==> src/rtl/ppu_pkg.sv <==
// Shared constants and types for the PPU $2006/$2007 data port.
// Address width, palette base, increments, register indices, FSM states.
package ppu_pkg;

    localparam int ADDR_W = 14;

    localparam logic [13:0] PAL_BASE = 14'h3F00;
    localparam logic [13:0] INC1     = 14'd1;
    localparam logic [13:0] INC32    = 14'd32;

    // Clears v[12]: palette reads fetch the nametable byte underneath.
    localparam logic [13:0] NT_MASK  = 14'h2FFF;

    localparam logic [2:0] REG_PPUADDR = 3'd6;
    localparam logic [2:0] REG_PPUDATA = 3'd7;

    typedef enum logic [1:0] {
        IDLE,
        WR_WAIT,
        RD_WAIT
    } ppu_data_state_t;

endpackage

==> src/rtl/ppu_addr_latch.sv <==
// PPU address latch: owns v, t and the write toggle w.
// Ports: addr_wr/wdata ($2006 write), status_read (clears w), inc/inc32
// (advance v), busy (defer v loads until inc), v (current address).
module ppu_addr_latch
    import ppu_pkg::*;
(
    input  logic              clk,
    input  logic              reset,
    input  logic              addr_wr,
    input  logic [7:0]        wdata,
    input  logic              status_read,
    input  logic              inc,
    input  logic              inc32,
    input  logic              busy,
    output logic [ADDR_W-1:0] v
);

    logic [13:0] v_q, v_d;
    logic [13:0] t_q, t_d;
    logic        w_q, w_d;
    logic        pend_q, pend_d;
    logic [13:0] pend_v_q, pend_v_d;
    logic [13:0] t_new;
    logic [13:0] step;

    assign v     = v_q;
    assign step  = inc32 ? INC32 : INC1;
    assign t_new = w_q ? {t_q[13:8], wdata}
                       : {wdata[5:0], t_q[7:0]};

    always_comb begin
        v_d      = v_q;
        t_d      = t_q;
        w_d      = w_q;
        pend_d   = pend_q;
        pend_v_d = pend_v_q;

        // A load parked during a transaction replaces the increment.
        if (inc) begin
            v_d    = pend_q ? pend_v_q : v_q + step;
            pend_d = 1'b0;
        end

        if (addr_wr) begin
            t_d = t_new;
            w_d = ~w_q;
            if (w_q) begin
                if (busy && !inc) begin
                    pend_d   = 1'b1;
                    pend_v_d = t_new;
                end else begin
                    v_d    = t_new;
                    pend_d = 1'b0;
                end
            end
        end

        // Applied after the $2006 write so w always ends cleared.
        if (status_read) begin
            w_d = 1'b0;
        end
    end

    always_ff @(posedge clk) begin
        if (reset) begin
            v_q      <= '0;
            t_q      <= '0;
            w_q      <= 1'b0;
            pend_q   <= 1'b0;
            pend_v_q <= '0;
        end else begin
            v_q      <= v_d;
            t_q      <= t_d;
            w_q      <= w_d;
            pend_q   <= pend_d;
            pend_v_q <= pend_v_d;
        end
    end

endmodule

==> src/rtl/ppu_data_port.sv <==
// PPU $2006/$2007 engine: read buffer, palette port, VRAM req/ack FSM.
// Ports: CPU reg bus (reg_sel/cpu_*), status_read, inc32, busy,
// VRAM bus (vram_*), palette RAM port (pal_*).
// Optional macro PPU_DATA_OPEN_BUS_EN adds an open-bus latch.
module ppu_data_port
    import ppu_pkg::*;
(
    input  logic              clk,
    input  logic              reset,
    input  logic [2:0]        reg_sel,
    input  logic [7:0]        cpu_wdata,
    input  logic              cpu_write,
    input  logic              cpu_read,
    output logic [7:0]        cpu_rdata,
    input  logic              status_read,
    input  logic              inc32,
    output logic              busy,
    output logic [ADDR_W-1:0] vram_addr,
    output logic              vram_req,
    output logic              vram_we,
    output logic [7:0]        vram_wdata,
    input  logic              vram_ack,
    input  logic [7:0]        vram_rdata,
    output logic [4:0]        pal_addr,
    output logic [7:0]        pal_wdata,
    output logic              pal_write,
    input  logic [7:0]        pal_rdata
);

    ppu_data_state_t state_q, state_d;
    logic        req_q, req_d;
    logic        we_q, we_d;
    logic [7:0]  wdata_q, wdata_d;
    logic        pal_write_q, pal_write_d;
    logic [7:0]  pal_wdata_q, pal_wdata_d;
    logic [7:0]  rd_buf_q, rd_buf_d;
    logic [13:0] v;
    logic        is_pal;
    logic        data_wr;
    logic        data_rd;
    logic        addr_wr;
    logic        inc;
    logic [7:0]  open_bus;
    logic        unused_pal_hi;

    assign data_wr = cpu_write && (reg_sel == REG_PPUDATA);
    assign data_rd = cpu_read && (reg_sel == REG_PPUDATA);
    assign addr_wr = cpu_write && (reg_sel == REG_PPUADDR);
    assign is_pal  = (v >= PAL_BASE);
    assign busy    = (state_q != IDLE);
    assign inc     = pal_write_q || (busy && vram_ack);

    assign unused_pal_hi = ^pal_rdata[7:6];

    ppu_addr_latch u_addr (
        .clk         (clk),
        .reset       (reset),
        .addr_wr     (addr_wr),
        .wdata       (cpu_wdata),
        .status_read (status_read),
        .inc         (inc),
        .inc32       (inc32),
        .busy        (busy),
        .v           (v)
    );

`ifdef PPU_DATA_OPEN_BUS_EN
    logic [7:0] ob_q, ob_d;

    always_comb begin
        ob_d = ob_q;
        if (cpu_write) begin
            ob_d = cpu_wdata;
        end
    end

    always_ff @(posedge clk) begin
        if (reset) begin
            ob_q <= '0;
        end else begin
            ob_q <= ob_d;
        end
    end

    assign open_bus = ob_q;
`else
    assign open_bus = 8'h00;
`endif

    assign vram_addr  = (state_q == RD_WAIT && is_pal) ? (v & NT_MASK) : v;
    assign vram_req   = req_q;
    assign vram_we    = we_q;
    assign vram_wdata = wdata_q;
    assign pal_addr   = v[4:0];
    assign pal_wdata  = pal_wdata_q;
    assign pal_write  = pal_write_q;

    // Palette reads bypass the buffer only when a read can start.
    always_comb begin
        cpu_rdata = open_bus;
        if (reg_sel == REG_PPUDATA) begin
            if (!busy && is_pal) begin
                cpu_rdata = {open_bus[7:6], pal_rdata[5:0]};
            end else begin
                cpu_rdata = rd_buf_q;
            end
        end
    end

    always_comb begin
        state_d     = state_q;
        req_d       = req_q;
        we_d        = we_q;
        wdata_d     = wdata_q;
        pal_write_d = 1'b0;
        pal_wdata_d = pal_wdata_q;
        rd_buf_d    = rd_buf_q;
        unique case (state_q)
            IDLE: begin
                if (data_wr) begin
                    if (is_pal) begin
                        pal_write_d = 1'b1;
                        pal_wdata_d = cpu_wdata;
                    end else begin
                        req_d   = 1'b1;
                        we_d    = 1'b1;
                        wdata_d = cpu_wdata;
                        state_d = WR_WAIT;
                    end
                end else if (data_rd) begin
                    req_d   = 1'b1;
                    we_d    = 1'b0;
                    state_d = RD_WAIT;
                end
            end
            WR_WAIT: begin
                if (vram_ack) begin
                    req_d   = 1'b0;
                    we_d    = 1'b0;
                    state_d = IDLE;
                end
            end
            RD_WAIT: begin
                if (vram_ack) begin
                    req_d    = 1'b0;
                    rd_buf_d = vram_rdata;
                    state_d  = IDLE;
                end
            end
            default: state_d = IDLE;
        endcase
    end

    always_ff @(posedge clk) begin
        if (reset) begin
            state_q     <= IDLE;
            req_q       <= 1'b0;
            we_q        <= 1'b0;
            wdata_q     <= '0;
            pal_write_q <= 1'b0;
            pal_wdata_q <= '0;
            rd_buf_q    <= '0;
        end else begin
            state_q     <= state_d;
            req_q       <= req_d;
            we_q        <= we_d;
            wdata_q     <= wdata_d;
            pal_write_q <= pal_write_d;
            pal_wdata_q <= pal_wdata_d;
            rd_buf_q    <= rd_buf_d;
        end
    end

endmodule

==> config.mk <==
export PLATFORM = asap7
export DESIGN_NAME = ppu_data_port
export DESIGN_NICKNAME = d
export VERILOG_FILES = /design/src/rtl/ppu_pkg.sv /design/src/rtl/ppu_addr_latch.sv /design/src/rtl/ppu_data_port.sv
export SDC_FILE = /design/constraint.sdc
export NUM_CORES = 1
export LEC_CHECK = 0
export ABC_AREA = 0
export BUFFER_PORTS_ARGS = -buffer_cell BUFx2_ASAP7_75t_R
export CAP_MARGIN = 20
export CORE_UTILIZATION = 60
export CORNER = TC
export DETAILED_ROUTE_END_ITERATION = 7
export MAX_ROUTING_LAYER = M5
export PLACE_DENSITY_LB_ADDON = 0.08
export SYNTH_ARGS = -nofsm -noshare
export SYNTH_HDL_FRONTEND = slang
export SYNTH_SLANG_ARGS = --single-unit
==> constraint.sdc <==
# times in ps, capacitances in fF
create_clock -name clk -period 590 [get_ports clk]
set_clock_uncertainty 5 [all_clocks]
set_input_delay 118 -clock clk [delete_from_list [all_inputs] [get_ports clk]]
set_output_delay 118 -clock clk [all_outputs]
set_load 5 [all_outputs]
==> impl_metrics.py, run 1 <==
metrics = {
    "status": {
        "status": "completed",
    },
    "sta": {
        "drv_slew": 0,
        "layout_min_cycle_time_ps": 510,
        "relSlewSlack": 0.485,
        "finalSetupTns_ps": 0,
        "hold_viol": 0,
        "max_freq_mhz": 1960,
        "rsz0062_at_grt": "false",
        "final.setup.worst_slack_ps": 80.4,
        "finalSetupViolations": 0,
        "finalCritPeriodShare": 0.864,
        "worst_pin_slew_ps": 165,
    },
    "placement": {
        "pre_cts_slack_ps": 145,
        "port-buffer-count": 78,
        "gp_congestion": 0.601,
        "hpwl_um": 800,
    },
    "synth": {
        "yosysTopAreaCellShare": 0.353,
        "synth_ff_type": "DFFHQNx1",
        "yosys.cell_types.count": 37,
        "async_reset_ff_frac": 0,
        "synthesis.area_um2": 53.7,
        "synthTopCellsByArea": "DFFHQNx1, OA211x2, NAND2x1, BUFx2, OA21x2",
        "synthesis.instances": 436,
        "synth-seq-area-share": 0.353,
        "syn_avg_cell_area_um2": 0.123,
        "synth_warnings": 1,
        "synth-seq-cells": 65,
        "synth_nets": 471,
        "synth.largest_area_cell": "DFFHQNx1",
    },
    "final_layout": {
        "area_delta_synth_final_pct": 12.2,
        "nNetsFinal": 515,
        "antenna_cells": 0,
        "layout-drive-gt1-share": 0.416,
    },
    "critical_path": {
        "worstSetupStartpointType": "register",
        "path_class": "register to output pin",
        "crit_required_ps": 467,
        "path_max_fanout": 13,
        "critPathCaptureType": "output pin",
        "arrival_ps": 387,
    },
    "floorplanning": {
        "core-area_um2": 86.3,
        "pin_count": 81,
        "dieArea_um2": 131,
        "num_rows": 34,
        "initial_core_util": 0.623,
        "die-width_um": 11.5,
        "die-height_um": 11.5,
    },
    "clock_network": {
        "cts_resized": 0,
        "cts_tree": "built",
        "cts_setup_buffers": 0,
        "htreeDepth": 3,
        "ctsHoldBuffers": 0,
        "cts-root-buf": "BUFx2",
        "insertion_delay_ps": 67,
        "numCtsBuffers": 9,
        "path_clk_slew_ps": 43,
        "clock_tree.buffer_depth": 2,
        "cts_sinks": 65,
    },
    "job": {
        "drv_cap": 0,
    },
    "min_path": {
        "hold_class": "input pin to register",
    },
    "power_and_ir_drop": {
        "power_density_nw_per_um2": 4500,
        "vdd_drop_max_v": 0.00188,
        "power_leakage_nw": 59.5,
        "fin_total_pwr_mw": 0.271,
    },
    "drt": {
        "routed_via_density": 7.49,
        "drc": 0,
        "wl_per_cell_um": 2.05,
        "first_iter_violations": 106,
        "vias": 4143,
        "postRouteAntennaNets": 0,
        "drt-total-wl_mm": 1.14,
        "drtPass1Iterations": 4,
    },
    "global_route": {
        "grt_overflow": 0,
        "first_global_vias": 3885,
        "grt_max_degree": 52,
        "grt_usage": 0.136,
        "grt_pass1_wl_mm": 1.81,
    },
}
-- cell usage after synthesis (5+ instances only) --
| library cell | count |
|---|---|
| OR5x1 | 5 |
| OR4x1 | 8 |
| AO32x1 | 8 |
| NAND2x1 | 56 |
| OA211x2 | 54 |
| INVx1 | 49 |
| AOI21x1 | 8 |
| OA21x2 | 26 |
| AO21x1 | 20 |
| AND3x1 | 13 |
| DFFHQNx1 | 65 |
| OR3x1 | 14 |
| NOR2x1 | 17 |
| BUFx2 | 42 |
| AND2x2 | 12 |
-- registers in the layout (all words and copies together), names as in the netlist --
| name | cells |
|---|---|
| u_addr.pend_v_q | 14 |
| u_addr.v | 14 |
| pal_wdata | 8 |
| rd_buf_q | 8 |
| vram_wdata | 8 |
| u_addr.t_q | 6 |
| state_q | 2 |
| pal_write | 1 |
| u_addr.pend_q | 1 |
| u_addr.w_q | 1 |
| vram_req | 1 |
| vram_we | 1 |
-- where the power goes --
part           leakage [nW]  internal [mW]  switching [mW]
Combinational          42.4        0.00904          0.0126
Clock                  2.89         0.0604          0.0557
Sequential             14.3          0.132         0.00152
Total                  59.5          0.201          0.0698
-- layer usage --
layer,share of wire,vias up,global-route usage,wire (um)
M2,0.38,2211,0.241,432
M1,-,1597,-,-
M5,0.039,0,0.0330,44
M4,0.099,49,0.0298,112
M7,0,-,-,0
M3,0.48,286,0.206,545
M6,0,0,-,0
-- stage by stage --
stage,util,hold WS (ps),cells,cell area (um2)
5_1_grt,0.699,56.5,553,60.3
3_3_place_gp,0.671,60.5,537,57.9
2_1_floorplan,-,57.7,436,53.7
3_5_place_dp,0.671,61.6,537,57.9
4_1_cts,0.699,59.1,553,60.3
6_report,0.699,59.5,553,60.3
-- cell type report --
| type | instances | area (um2) |
|---|---|---|
| timing repair buffer | 80 | 5.86 |
| multi-input combinational | 273 | 28.8 |
| clock buffer | 12 | 1.74 |
| clock inverter | 4 | 0.642 |
| fill | 493 | 26.0 |
| tap | 68 | 1.98 |
| sequential | 65 | 19.0 |
| inverter | 51 | 2.30 |
-- final timing paths --
kind / from / endpoint / slack (ps) / cells past startpoint
worst max register to register: u_addr.v[9]$_SDFF_PP0_ / vram_we$_SDFFE_PP0P_ / 221 / 5
worst min register to register: state_q[0]$_SDFFE_PP0P_ / state_q[1]$_SDFFE_PP0P_ / 61 / 1
worst max-delay path: u_addr.v[9]$_SDFF_PP0_ / cpu_rdata[7] / 80 / 5
worst min-delay path: status_read / u_addr.w_q$_SDFFE_PP0P_ / 59 / 3
-- cell families (layout without fill, tap and decap cells) --
family | after synthesis | count (layout) | synth area share
and+or+nand+nor | 137 | 137 | 0.239
adders and majority gates | 1 | 1 | 0.00380
DFF | 65 | 65 | 0.353
xor gates and xnor gates | 3 | 3 | 0.00896
buffers and inverters | 98 | 147 | 0.111
AOI/OAI and AO/OA | 132 | 132 | 0.284
-- cell usage in the layout (no fill, tap or decap), types with 2 or more instances in the layout --
cell      instances
OR4x1             8
BUFx2            87
INVx5             2
INVx1            49
AO221x1           4
DFFHQNx1         65
OR5x1             5
AO21x1           20
BUFx24            2
AO32x1            8
AO211x2           2
OR2x2             2
OAI21x1           3
AND5x1            3
NOR2x1           17
OA211x2          54
AND2x2           12
XOR2x2            2
AOI21x1           8
AND3x1           13
AOI221x1          2
NAND2x1          56
AND4x1            3
AOI211x1          2
BUFx3             2
OA21x2           26
OR3x1            14
-- worst max-delay path, cell delays in order, from the launching register on --
cell	delay, ps
DFFHQNx1	84
OR5x1	74
OR3x1	76
NAND2x1	41
NOR2x1	15
BUFx2	29
(Power assumes the default switching activity.)
==> inputs of run 2 (changes only) <==
CTS_BUF_LIST = BUFx16f_ASAP7_75t_R   (was default)
==> impl_metrics.py, run 2 (synthesized netlist as in run 1, its figures left out) <==
metrics = {
    "placement": {
        "hpwl_um": 800,
        "pre_cts_slack_ps": 145,
        "gp_congestion": 0.601,
        "port-buffer-count": 78,
        "dp.cells": 537,
    },
    "drt": {
        "routed_via_density": 7.56,
        "first_iter_violations": 120,
        "drc": 0,
        "drtPass1Iterations": 4,
        "drt-total-wl_mm": 1.16,
        "vias": 4181,
        "postRouteAntennaNets": 0,
        "wl_per_cell_um": 2.09,
    },
    "clock_network": {
        "numCtsBuffers": 9,
        "clock_tree.buffer_depth": 2,
        "cts_sinks": 65,
        "cts-root-buf": "BUFx16f",
        "cts_tree": "built",
        "cts_resized": 0,
        "path_clk_slew_ps": 11,
        "insertion_delay_ps": 49,
        "ctsHoldBuffers": 0,
        "cts_setup_buffers": 0,
        "htreeDepth": 3,
    },
    "min_path": {
        "hold_class": "register to register",
    },
    "sta": {
        "final.setup.worst_slack_ps": 104,
        "rsz0062_at_grt": "false",
        "worst_pin_slew_ps": 166,
        "finalSetupViolations": 0,
        "hold_viol": 0,
        "finalSetupTns_ps": 0,
        "layout_min_cycle_time_ps": 486,
        "drv_slew": 0,
        "max_freq_mhz": 2060,
        "finalCritPeriodShare": 0.824,
        "relSlewSlack": 0.480,
    },
    "power_and_ir_drop": {
        "switching_share": 0.228,
        "fin_total_pwr_mw": 0.358,
        "intPower_mw": 0.276,
        "power.share.sequential": 0.380,
        "vdd_drop_max_v": 0.00255,
        "p_comb_frac": 0.061,
        "power_leakage_nw": 62.9,
        "pwr-share-clk": 0.559,
        "power_switching_mw": 0.0816,
        "power_density_nw_per_um2": 5760,
    },
    "floorplanning": {
        "dieArea_um2": 131,
        "pin_count": 81,
        "die-height_um": 11.5,
        "die-width_um": 11.5,
        "core-area_um2": 86.3,
        "initial_core_util": 0.623,
        "num_rows": 34,
    },
    "global_route": {
        "grt_pass1_wl_mm": 1.84,
        "grt_max_degree": 52,
        "grt_overflow": 0,
        "first_global_vias": 3945,
        "grt_use_m4": 0.0289,
        "use_m3": 0.213,
        "busiest_layer": "M2",
        "grt_usage": 0.139,
        "use_m2": 0.240,
    },
    "final_layout": {
        "fillers": 479,
        "layout-drive-gt1-share": 0.416,
        "seq_area_um2": 19.0,
        "antenna_cells": 0,
        "final_core_util": 0.720,
        "multi_input_area_um2": 28.8,
        "area_delta_synth_final_pct": 15.6,
        "nNetsFinal": 515,
        "mostFrequentLayoutCells": "BUFx2, DFFHQNx1, NAND2x1",
        "final_common_cell": "BUFx2",
        "fin_cells": 553,
    },
    "critical_path": {
        "critPathCaptureType": "output pin",
        "crit_required_ps": 467,
        "path_max_fanout": 13,
        "worstSetupStartpointType": "register",
        "path_class": "register to output pin",
        "rrSetupSlack_ps": 226,
        "arrival_ps": 363,
    },
    "status": {
        "status": "completed",
    },
    "job": {
        "drv_cap": 0,
    },
}
[run 2: metrics by stage]
stage | cell area, um2 | hold WS, ps
after global placement | 57.9 | 60.5
after detailed placement | 57.9 | 61.6
after CTS | 62.1 | 62.3
final | 62.1 | 62.9
after floorplan | 53.7 | 57.7
after global routing | 62.1 | 63.3
[run 2: cell type report]
type / count / share of cell area
Clock buffer: 11 / 0.0568
Clock inverter: 5 / 0.0113
Inverter: 51 / 0.0371
Multi-Input combinational cell: 273 / 0.463
Sequential cell: 65 / 0.305
Tap cell: 68 / 0.0319
Timing Repair Buffer: 80 / 0.0944
[run 2: path summary, 6_finish.rpt]
check,end,cells past startpoint,start
setup / recovery,cpu_rdata[7],5,u_addr.v[9]$_SDFF_PP0_
hold / removal,vram_we$_SDFFE_PP0P_,2,vram_we$_SDFFE_PP0P_
setup reg to reg,vram_we$_SDFFE_PP0P_,5,u_addr.v[9]$_SDFF_PP0_
hold reg to reg,vram_we$_SDFFE_PP0P_,2,vram_we$_SDFFE_PP0P_
[run 2: power by group through the flow]
| stage | registers, mW | clock network, mW | logic [mW] |
|---|---|---|---|
| 2_1_floorplan | 0.139 | 0 | 0.0149 |
| 3_3_place_gp | 0.139 | 0 | 0.0214 |
| 3_5_place_dp | 0.139 | 0 | 0.0216 |
| 4_1_cts | 0.136 | 0.201 | 0.0217 |
| 5_1_grt | 0.136 | 0.205 | 0.0227 |
| 6_report | 0.136 | 0.200 | 0.0218 |
[run 2: routing by layer]
metal  part of all wire  routed length, um
M2                 0.38                441
M5                0.040                 46
M6                    0                  0
M4                0.093                108
M7                    0                  0
M3                 0.48                561
[run 2: worst max-delay path: stages, from the launching register on]
cell	delay, ps
DFFHQNx1	76
OR5x1	73
OR3x1	75
NAND2x1	42
NOR2x1	15
BUFx2	29
